--- src/rtl/pass_sequencer_pkg.sv ---
// dt_pkg: shared definitions for the distance-transform pass sequencer.
//   DT_ADDR_W / DT_DATA_W : image memory address and pixel widths (128x128, 8-bit)
//   DT_TIMEOUT            : default per-pass cycle limit
//   seq_state_t           : sequencer state encoding
//   rounds_of()           : maps the iter request to a round count (0 runs once)
package dt_pkg;

  localparam int          DT_ADDR_W  = 14;
  localparam int          DT_DATA_W  = 8;
  localparam logic [19:0] DT_TIMEOUT = 20'd65535;

  typedef enum logic [2:0] {
    ST_IDLE = 3'd0,
    ST_CLR  = 3'd1,
    ST_FWD  = 3'd2,
    ST_GAP  = 3'd3,
    ST_BWD  = 3'd4,
    ST_DONE = 3'd5,
    ST_ERR  = 3'd6
  } seq_state_t;

  function automatic logic [2:0] rounds_of(input logic [2:0] iter);
    return (iter == 3'd0) ? 3'd1 : iter;
  endfunction

endpackage

--- src/rtl/pass_sequencer_if.sv ---
// pass_sequencer_if: bundle between the sequencer, the two pass engines and the
// shared image memory.
//   eng_clr, f_en, b_en          : sequencer -> engines
//   f_done/f_rd/f_wr/f_addr/f_do : forward engine -> sequencer
//   b_done/b_rd/b_wr/b_addr/b_do : backward engine -> sequencer
//   mem_rd/mem_wr/mem_addr/mem_d : sequencer -> shared memory
// master = sequencer side, slave = engine/memory side.
interface pass_sequencer_if import dt_pkg::*; #(
  parameter int ADDR_W = DT_ADDR_W,
  parameter int DATA_W = DT_DATA_W
) ();

  logic              eng_clr;
  logic              f_en;
  logic              f_done;
  logic              f_rd;
  logic              f_wr;
  logic [ADDR_W-1:0] f_addr;
  logic [DATA_W-1:0] f_do;
  logic              b_en;
  logic              b_done;
  logic              b_rd;
  logic              b_wr;
  logic [ADDR_W-1:0] b_addr;
  logic [DATA_W-1:0] b_do;
  logic              mem_rd;
  logic              mem_wr;
  logic [ADDR_W-1:0] mem_addr;
  logic [DATA_W-1:0] mem_d;

  modport master (
    output eng_clr, f_en, b_en, mem_rd, mem_wr, mem_addr, mem_d,
    input  f_done, f_rd, f_wr, f_addr, f_do,
    input  b_done, b_rd, b_wr, b_addr, b_do
  );

  modport slave (
    input  eng_clr, f_en, b_en, mem_rd, mem_wr, mem_addr, mem_d,
    output f_done, f_rd, f_wr, f_addr, f_do,
    output b_done, b_rd, b_wr, b_addr, b_do
  );

endinterface

--- src/rtl/pass_sequencer_mem_port_mux.sv ---
// mem_port_mux: combinational owner select for the shared image memory port.
//   i_sel_f / i_sel_b : forward / backward engine owns the port (never both)
//   i_f_* / i_b_*     : engine strobes, address and write data
//   o_mem_*           : shared memory strobes, address and write data
// With no owner every output is zero, so an idle engine can never leak a strobe.
module mem_port_mux import dt_pkg::*; #(
  parameter int ADDR_W = DT_ADDR_W,
  parameter int DATA_W = DT_DATA_W
) (
  input  logic              i_sel_f,
  input  logic              i_sel_b,
  input  logic              i_f_rd,
  input  logic              i_f_wr,
  input  logic [ADDR_W-1:0] i_f_addr,
  input  logic [DATA_W-1:0] i_f_do,
  input  logic              i_b_rd,
  input  logic              i_b_wr,
  input  logic [ADDR_W-1:0] i_b_addr,
  input  logic [DATA_W-1:0] i_b_do,
  output logic              o_mem_rd,
  output logic              o_mem_wr,
  output logic [ADDR_W-1:0] o_mem_addr,
  output logic [DATA_W-1:0] o_mem_d
);

  always_comb begin
    o_mem_rd   = 1'b0;
    o_mem_wr   = 1'b0;
    o_mem_addr = '0;
    o_mem_d    = '0;
    if (i_sel_f) begin
      o_mem_rd   = i_f_rd;
      o_mem_wr   = i_f_wr;
      o_mem_addr = i_f_addr;
      o_mem_d    = i_f_do;
    end else if (i_sel_b) begin
      o_mem_rd   = i_b_rd;
      o_mem_wr   = i_b_wr;
      o_mem_addr = i_b_addr;
      o_mem_d    = i_b_do;
    end
  end

endmodule

--- src/rtl/pass_sequencer.sv ---
// pass_sequencer: runs a distance-transform job as iter rounds of
// forward pass -> one idle cycle -> backward pass, with a per-pass watchdog.
//   clk, reset      : rising-edge clock, synchronous active-high reset
//   i_start, i_iter : job request and round count (accepted in IDLE/DONE/ERR)
//   o_busy          : job in progress
//   o_done          : job finished, held until the next accepted start
//   o_timeout_err   : a pass overran TIMEOUT, held until the next accepted start
//   bus             : engine control/status and shared memory port (master)
//
// state | meaning
// IDLE  | waiting for start after reset
// CLR   | one-cycle eng_clr pulse at the top of each round
// FWD   | forward engine owns memory until f_done
// GAP   | one dead cycle between passes, memory port quiet
// BWD   | backward engine owns memory until b_done
// DONE  | all rounds complete, waiting for start
// ERR   | a pass timed out, waiting for start
module pass_sequencer import dt_pkg::*; #(
  parameter int          ADDR_W  = DT_ADDR_W,
  parameter int          DATA_W  = DT_DATA_W,
  parameter logic [19:0] TIMEOUT = DT_TIMEOUT
) (
  input  logic             clk,
  input  logic             reset,
  input  logic             i_start,
  input  logic [2:0]       i_iter,
  output logic             o_busy,
  output logic             o_done,
  output logic             o_timeout_err,
  pass_sequencer_if.master bus
);

  // Down-counter: loaded on pass entry so the TIMEOUT-th cycle of a pass hits zero.
  localparam logic [19:0] CYC_LOAD = TIMEOUT - 20'd1;

  seq_state_t  r_state;
  seq_state_t  w_next;
  logic [19:0] r_cyc;
  logic [2:0]  r_rounds;
  logic        w_tc;
  logic        w_start_ok;
  logic        w_enter_pass;
  logic        w_sel_f;
  logic        w_sel_b;

  assign w_tc         = (r_cyc == 20'd0);
  assign w_start_ok   = i_start && ((r_state == ST_IDLE) || (r_state == ST_DONE) ||
                                    (r_state == ST_ERR));
  assign w_enter_pass = ((w_next == ST_FWD) && (r_state != ST_FWD)) ||
                        ((w_next == ST_BWD) && (r_state != ST_BWD));

  always_ff @(posedge clk) begin
    if (reset) r_state <= ST_IDLE;
    else       r_state <= w_next;
  end

  // Engine done is checked before the watchdog so a done on the last allowed cycle wins.
  always_comb begin
    w_next = r_state;
    case (r_state)
      ST_IDLE, ST_DONE, ST_ERR: if (i_start) w_next = ST_CLR;
      ST_CLR: w_next = ST_FWD;
      ST_FWD: begin
        if (bus.f_done) w_next = ST_GAP;
        else if (w_tc)  w_next = ST_ERR;
      end
      ST_GAP: w_next = ST_BWD;
      ST_BWD: begin
        if (bus.b_done) w_next = (r_rounds <= 3'd1) ? ST_DONE : ST_CLR;
        else if (w_tc)  w_next = ST_ERR;
      end
      default: w_next = ST_IDLE;
    endcase
  end

  always_ff @(posedge clk) begin
    if (reset) begin
      r_cyc    <= 20'd0;
      r_rounds <= 3'd0;
    end else begin
      if (w_enter_pass)
        r_cyc <= CYC_LOAD;
      else if (((r_state == ST_FWD) || (r_state == ST_BWD)) && !w_tc)
        r_cyc <= r_cyc - 20'd1;

      if (w_start_ok)
        r_rounds <= rounds_of(i_iter);
      else if ((r_state == ST_BWD) && bus.b_done)
        r_rounds <= r_rounds - 3'd1;
    end
  end

  always_comb begin
    o_busy        = 1'b0;
    o_done        = 1'b0;
    o_timeout_err = 1'b0;
    bus.eng_clr   = 1'b0;
    w_sel_f       = 1'b0;
    w_sel_b       = 1'b0;
    case (r_state)
      ST_CLR: begin
        o_busy      = 1'b1;
        bus.eng_clr = 1'b1;
      end
      ST_FWD: begin
        o_busy  = 1'b1;
        w_sel_f = 1'b1;
      end
      ST_GAP:  o_busy        = 1'b1;
      ST_BWD: begin
        o_busy  = 1'b1;
        w_sel_b = 1'b1;
      end
      ST_DONE: o_done        = 1'b1;
      ST_ERR:  o_timeout_err = 1'b1;
      default: ;
    endcase
  end

  assign bus.f_en = w_sel_f;
  assign bus.b_en = w_sel_b;

  mem_port_mux #(
    .ADDR_W (ADDR_W),
    .DATA_W (DATA_W)
  ) u_mem_port_mux (
    .i_sel_f    (w_sel_f),
    .i_sel_b    (w_sel_b),
    .i_f_rd     (bus.f_rd),
    .i_f_wr     (bus.f_wr),
    .i_f_addr   (bus.f_addr),
    .i_f_do     (bus.f_do),
    .i_b_rd     (bus.b_rd),
    .i_b_wr     (bus.b_wr),
    .i_b_addr   (bus.b_addr),
    .i_b_do     (bus.b_do),
    .o_mem_rd   (bus.mem_rd),
    .o_mem_wr   (bus.mem_wr),
    .o_mem_addr (bus.mem_addr),
    .o_mem_d    (bus.mem_d)
  );

endmodule

--- src/flat_wrapper.sv ---
// flat-port wrapper written by rule: the top's interface ports become plain ports
module pass_sequencer_flat import dt_pkg::*;
#(
  parameter int          ADDR_W  = DT_ADDR_W,
  parameter int          DATA_W  = DT_DATA_W,
  parameter logic [19:0] TIMEOUT = DT_TIMEOUT
)
  (clk, reset, i_start, i_iter, o_busy, o_done, o_timeout_err, bus_eng_clr, bus_f_en, bus_b_en, bus_mem_rd, bus_mem_wr, bus_mem_addr, bus_mem_d, bus_f_done, bus_f_rd, bus_f_wr, bus_f_addr, bus_f_do, bus_b_done, bus_b_rd, bus_b_wr, bus_b_addr, bus_b_do);
  pass_sequencer_if #(.ADDR_W(ADDR_W), .DATA_W(DATA_W)) bus_i ();
  input  logic clk;
  input  logic reset;
  input  logic i_start;
  input  logic [2:0] i_iter;
  output logic o_busy;
  output logic o_done;
  output logic o_timeout_err;
  output wire logic [$bits(bus_i.eng_clr)-1:0] bus_eng_clr;
  output wire logic [$bits(bus_i.f_en)-1:0] bus_f_en;
  output wire logic [$bits(bus_i.b_en)-1:0] bus_b_en;
  output wire logic [$bits(bus_i.mem_rd)-1:0] bus_mem_rd;
  output wire logic [$bits(bus_i.mem_wr)-1:0] bus_mem_wr;
  output wire logic [$bits(bus_i.mem_addr)-1:0] bus_mem_addr;
  output wire logic [$bits(bus_i.mem_d)-1:0] bus_mem_d;
  input wire logic [$bits(bus_i.f_done)-1:0] bus_f_done;
  input wire logic [$bits(bus_i.f_rd)-1:0] bus_f_rd;
  input wire logic [$bits(bus_i.f_wr)-1:0] bus_f_wr;
  input wire logic [$bits(bus_i.f_addr)-1:0] bus_f_addr;
  input wire logic [$bits(bus_i.f_do)-1:0] bus_f_do;
  input wire logic [$bits(bus_i.b_done)-1:0] bus_b_done;
  input wire logic [$bits(bus_i.b_rd)-1:0] bus_b_rd;
  input wire logic [$bits(bus_i.b_wr)-1:0] bus_b_wr;
  input wire logic [$bits(bus_i.b_addr)-1:0] bus_b_addr;
  input wire logic [$bits(bus_i.b_do)-1:0] bus_b_do;
  assign bus_eng_clr = bus_i.eng_clr;
  assign bus_f_en = bus_i.f_en;
  assign bus_b_en = bus_i.b_en;
  assign bus_mem_rd = bus_i.mem_rd;
  assign bus_mem_wr = bus_i.mem_wr;
  assign bus_mem_addr = bus_i.mem_addr;
  assign bus_mem_d = bus_i.mem_d;
  assign bus_i.f_done = bus_f_done;
  assign bus_i.f_rd = bus_f_rd;
  assign bus_i.f_wr = bus_f_wr;
  assign bus_i.f_addr = bus_f_addr;
  assign bus_i.f_do = bus_f_do;
  assign bus_i.b_done = bus_b_done;
  assign bus_i.b_rd = bus_b_rd;
  assign bus_i.b_wr = bus_b_wr;
  assign bus_i.b_addr = bus_b_addr;
  assign bus_i.b_do = bus_b_do;
  pass_sequencer #(.ADDR_W(ADDR_W), .DATA_W(DATA_W), .TIMEOUT(TIMEOUT)) u_core (.clk(clk), .reset(reset), .i_start(i_start), .i_iter(i_iter), .o_busy(o_busy), .o_done(o_done), .o_timeout_err(o_timeout_err), .bus(bus_i));
endmodule
--- config.mk ---
export PLATFORM = asap7
export DESIGN_NAME = pass_sequencer_flat
export DESIGN_NICKNAME = d
export VERILOG_FILES = /design/src/rtl/pass_sequencer_pkg.sv /design/src/rtl/pass_sequencer_if.sv /design/src/rtl/pass_sequencer_mem_port_mux.sv /design/src/rtl/pass_sequencer.sv /design/src/flat_wrapper.sv
export SDC_FILE = /design/constraint.sdc
export NUM_CORES = 1
export LEC_CHECK = 0
export BUFFER_PORTS_ARGS = -buffer_cell BUFx2_ASAP7_75t_R
export CAP_MARGIN = 30
export CORE_MARGIN = 1
export CORE_UTILIZATION = 35
export CORNER = TC
export CTS_BUF_LIST = BUFx8_ASAP7_75t_R
export DETAILED_ROUTE_END_ITERATION = 16
export PLACE_DENSITY = 0.6
export SYNTH_ARGS = -nofsm -noshare
export SYNTH_HDL_FRONTEND = slang
export SYNTH_HIERARCHICAL = 1
export SYNTH_MINIMUM_KEEP_SIZE = 0
export SYNTH_SLANG_ARGS = --single-unit
--- constraint.sdc ---
# times in ps, capacitances in fF
create_clock -name clk -period 450 [get_ports clk]
set_input_delay 67.5 -clock clk [delete_from_list [all_inputs] [get_ports clk]]
set_output_delay 67.5 -clock clk [all_outputs]
set_load 3 [all_outputs]
# After elaboration in Yosys (flattened, before gate mapping)
# Cells that the tools add are included.
# totals
register_bits	26
latchBits	0
ram_bits	0
rom_bits	0
output_inout_bits	30
mem_count	0
# op_classes
addsub	2
multipliers	0
n_div	0
magnitude_cmp	1
eq_ne	10
shift	0
mux	25
bitwise	0
n_reduce_logical	18
# op_table
cell	count
16-bit 2-to-1 mux	2
14-bit 2-to-1 mux	2
3-bit 2-to-1 mux	8
20-bit zero test	1
20-bit by 1-bit subtractor with 20-bit output, second input constant	1
8-bit 2-to-1 mux	2
3-bit one-hot mux with 5 select lines	1
3-bit == test, second input constant	4
1-bit 2-to-1 mux	10
3-bit by 2-bit == test with 1-bit output, second input constant	3
3-bit zero test	2
1-bit logical AND	5
1-bit logical OR	4
2-bit nonzero test	2
4-bit OR reduction	1
3-bit by 1-bit == test with 1-bit output, second input constant	1
3-bit by 1-bit less-or-equal comparator with 1-bit output, second input constant	1
3-bit by 2-bit inequality test with 1-bit output, second input constant	1
3-bit inequality test, second input constant	1
3-bit OR reduction	1
3-bit by 1-bit subtractor with 3-bit output, second input constant	1
2-bit OR reduction	1
1-bit zero test	1

# Longest topological paths before layout
# logic_depth
depth_word	8
depth_mapped	8
mapped_depth_nobuf	7

# Cells and area by module
# The synthesis kept the hierarchy.
# modules_own_cells
mod	n_inst	cells_per_inst	area_each_um2	seq_area_each_um2
pass_sequencer	1	159	22.220	7.582
mem_port_mux	1	80	8.923	0.000

# Worst setup path before layout
# Ideal clock, no wire load.
# synth_path
path_kind	register to output
from	register u_core.r_state[0]
to	output port bus_mem_addr[0]
t_arrival_ps	260.5
slack_ps	122.0
path_stages_with_launch	7
n_path_buf	2
cell_sequence	DFFHQNx1 INVx1 OR3x1 INVx1 BUFx12f BUFx12f OAI21x1
# synth_rtl
item	line	text
from (decl)	pass_sequencer.sv:36	seq_state_t r_state;
from (signal assigned)	pass_sequencer.sv:54	else r_state <= w_next;
3-bit by 2-bit == test with 1-bit output	pass_sequencer.sv:100	case (r_state)
1-bit 2-to-1 mux	pass_sequencer.sv:100	
via bus_f_en	flat_wrapper.sv:18	output wire logic [$bits(bus_i.f_en)-1:0] bus_f_en;
14-bit 2-to-1 mux	pass_sequencer_mem_port_mux.sv:31	if (i_sel_f) begin
to (decl)	flat_wrapper.sv:22	output wire logic [$bits(bus_i.mem_addr)-1:0] bus_mem_addr;
# The timed path passes the listed nets, and every way through them passes these cells.

# Final worst setup path
# layout_path
from	register u_core.r_state[1]
to	output port bus_mem_addr[6]
# layout_via
elab_chain_cells	4
# layout_rtl
item	line	text
3-bit == test	pass_sequencer.sv:100	
1-bit 2-to-1 mux	pass_sequencer.sv:100	
14-bit 2-to-1 mux	pass_sequencer_mem_port_mux.sv:36	end else if (i_sel_b) begin
14-bit 2-to-1 mux (*)	pass_sequencer_mem_port_mux.sv:31	
# Every way passes the cells marked *; elsewhere a longest branch is shown, timed or not.

==> results.ini <==
[outcome]
outcome = finished clean

[floorplan]
dieWidth_um = 11.4
die_height_um = 11.4
floorplan.io_pins = 86
die_area_um2 = 131
rows = 34
initial_utilization_pct = 36.1
fp.coreArea_um2 = 86.3

[synth]
post_synth_inst_count = 239
asyncSetResetFlopFracSynth_pct = 0
synth.area.top_cells = DFFHQNx1_ASAP7_75t_R 24%, NAND2x1_ASAP7_75t_R 14%, OAI21x1_ASAP7_75t_R 9.0%, OA21x2_ASAP7_75t_R 5.2%, XNOR2x2_ASAP7_75t_R 5.1%
yosysWarnings = 34
synth.avg_cell_area_um2 = 0.130
unique_masters_post_synth = 33
mappedNetlistArea_um2 = 31.1
netlist_top_cells_count = 49 x NAND2x1_ASAP7_75t_R, 26 x DFFHQNx1_ASAP7_75t_R, 24 x OAI21x1_ASAP7_75t_R, 16 x OA21x2_ASAP7_75t_R, 15 x AND3x1_ASAP7_75t_R
synth_seq_area_share_pct = 24.3
synth_area_leader_cell = DFFHQNx1_ASAP7_75t_R
synth-seq-cells = 26
syn_nets = 295
synthFlopType = DFFHQNx1_ASAP7_75t_R
yosysMostFrequentCell = NAND2x1_ASAP7_75t_R
yosysTopAreaCellShare_pct = 24.3

[sta]
skew_ps = 3.10
fmaxAchievable_mhz = 2410
final_critical_path_setup_slack_ps = 35.3
setup_viol_count_final = 0
hold_viol = 0
totalNegativeSetupSlack_ps = 0
timing.final.max_slew_violations = 0
setup_repair_after_global_routing_missed_its_margin = false
final_period_minus_worst_setup_slack_ps = 415
share_of_the_cycle_needed_by_the_critical_path_after_routing_pct = 92.2
worst_pin_slew_ps = 136
timing.slew.headroom_pct = 57.4

[cts]
post_cts_setup_buffer_count = 0
tritoncts.num_buffers = 3
clock_latency_ps = 47
clock_tree_buffer_depth = 2
tritoncts = done
post_cts_resized = 0
cts.sinks = 26
clock_tree.htree_level_count = 1
clk_pin_slew_worst_paths_ps = 19
postCtsHoldBufs = 0
cts_root_buf = BUFx8_ASAP7_75t_R

[placement]
dp_worst_setup_slack_ps = 90.7
gp_congestion = 0.538
io_buffer_count = 85
dp.final_hpwl_um = 482
numPlacedInstances = 381
placed_area_um2 = 37.4

[drt]
route.final.wire_length_um = 609
detail-route-antenna-nets = 0
route.detailed.wl_per_inst_um = 1.58
drcViolationCount = 0
via_per_inst = 6.03
dr_total_vias = 2321
firstDrtPassIters = 3
dr.first_iter.drc_count = 51

[finish]
finish.net_count = 374
post-route-cell-area_um2 = 38.0
antennaDiodeCount = 0
post_route_cells_drive_above_1_share_pct = 50.2
finalNonFillerCells = 385
area_growth_syn_to_layout_pct = 22.1

[global_route]
grt.total_usage_pct = 5.59
first_pass_grt_wire_length_um = 995
grt_start_max_net_pins = 31
grt_pass1_vias = 2136
grt_overflow = 0

[worst_setup_path]
startpoint_type = register
critPathSlowestCell = DFFHQNx1_ASAP7_75t_R
type_of_destination_of_the_critical_path = output pin
crit_path_cell_trace = INVx1 -> OR3x1 -> INVx2 -> BUFx6f -> NAND2x1 -> OAI21x1 -> BUFx2
critPathBufInv = 4
worst-endpoint-required_ps = 383
crit_fanout = 19
crit_arrival_ps = 347
timing.critical_path.slowest_cell_delay_ps = 78
crit_path_start = u_core/r_state[1]$_SDFF_PP0_
critPathTopFamily = buffers and inverters
worst-setup-path-type = reg -> out
worstReg2RegStart = u_core/r_state[2]$_SDFF_PP0_

[power_and_ir_drop]
max_vdd_drop_v = 0.00211
post-layout-total-power_w = 0.000241
power.density_cell_area_mw_per_mm2 = 6330
power_leakage_nw = 37.4

[hold_path]
hp-start = reset
holdCritPathClass = in -> reg

[flow_run]
timing.max_cap.violations = 0

==> through the flow <==
step	utilization, %	hold slack (ps)
finish	44.1	41.1
CTS	44.1	40.6
detailed placement	43.4	67.2
global placement	43.4	65.4
global route	44.1	39.8
floorplan	-	63.6
==> worst paths after layout <==
path / end / slack [ps] / cells after the start
hold reg to reg: u_core/r_cyc[19]$_SDFFE_PP0P_ / 66 / 2
setup / recovery: bus_mem_addr[6] / 35 / 7
setup reg to reg: u_core/r_cyc[6]$_SDFFE_PP0P_ / 104 / 6
hold / removal: u_core/r_rounds[1]$_SDFFE_PP0P_ / 41 / 2
==> final cells by class <==
cell class                      instances  area [um^2]
Sequential cell                        26         7.58
Tap cell                               68         1.98
Clock inverter                          1       0.0729
Multi-Input combinational cell        186         20.6
Clock buffer                            3        0.525
Fill cell                             437         48.2
Inverter                               13        0.598
Timing Repair Buffer                   88         6.63
==> routing by layer <==
metal / up-vias / global-route usage (%) / routed length [um]
M7: - / 0 / 0
M2: 1195 / 14.8 / 277
M3: 132 / 9.20 / 254
M5: 0 / 2.27 / 31
M4: 38 / 1.26 / 46
M6: 0 / 0 / 0
M1: 956 / - / -
==> cells by family after synthesis <==
group | after synthesis | share of synthesized area [%]
buf+inv | 27 | 9.41
flops | 26 | 24.3
simple gates | 105 | 34.1
compound gates | 61 | 21.4
xor+xnor | 20 | 10.7
==> registers in the layout, summed over array words and instances, names as in the netlist <==
signal / count
u_core/r_state: 3
u_core/r_rounds: 3
u_core/r_cyc: 20
==> power by group <==
part | switching [W] | leakage [nW] | total, W | internal [W]
logic | 0.0000502 | 30.8 | 0.000102 | 0.0000515
registers | 0.0000106 | 5.83 | 0.0000928 | 0.0000821
clock network | 0.0000224 | 0.793 | 0.0000461 | 0.0000238
total | 0.0000832 | 37.4 | 0.000241 | 0.000157
==> layout by cell type, fill, tap and decap left out, types with 2 or more instances in the layout <==
cell and count:
OAI21x1_ASAP7_75t_R 24, AO21x1_ASAP7_75t_R 10, INVx2_ASAP7_75t_R 2, AND4x2_ASAP7_75t_R 7, OR3x1_ASAP7_75t_R 4, BUFx6f_ASAP7_75t_R 3
AND3x1_ASAP7_75t_R 15, NAND2x1_ASAP7_75t_R 49, NAND2x2_ASAP7_75t_R 3, OA21x2_ASAP7_75t_R 16, XOR2x2_ASAP7_75t_R 2, XNOR2x1_ASAP7_75t_R 7
AND4x1_ASAP7_75t_R 2, INVx1_ASAP7_75t_R 11, AOI21x1_ASAP7_75t_R 2, AND5x2_ASAP7_75t_R 3, OA211x2_ASAP7_75t_R 6, BUFx8_ASAP7_75t_R 3
DFFHQNx1_ASAP7_75t_R 26, AND2x2_ASAP7_75t_R 13, BUFx2_ASAP7_75t_R 85, XNOR2x2_ASAP7_75t_R 10, AND2x4_ASAP7_75t_R 3, NAND3x1_ASAP7_75t_R 2
No activity file was read; power rests on OpenSTA's default activity.
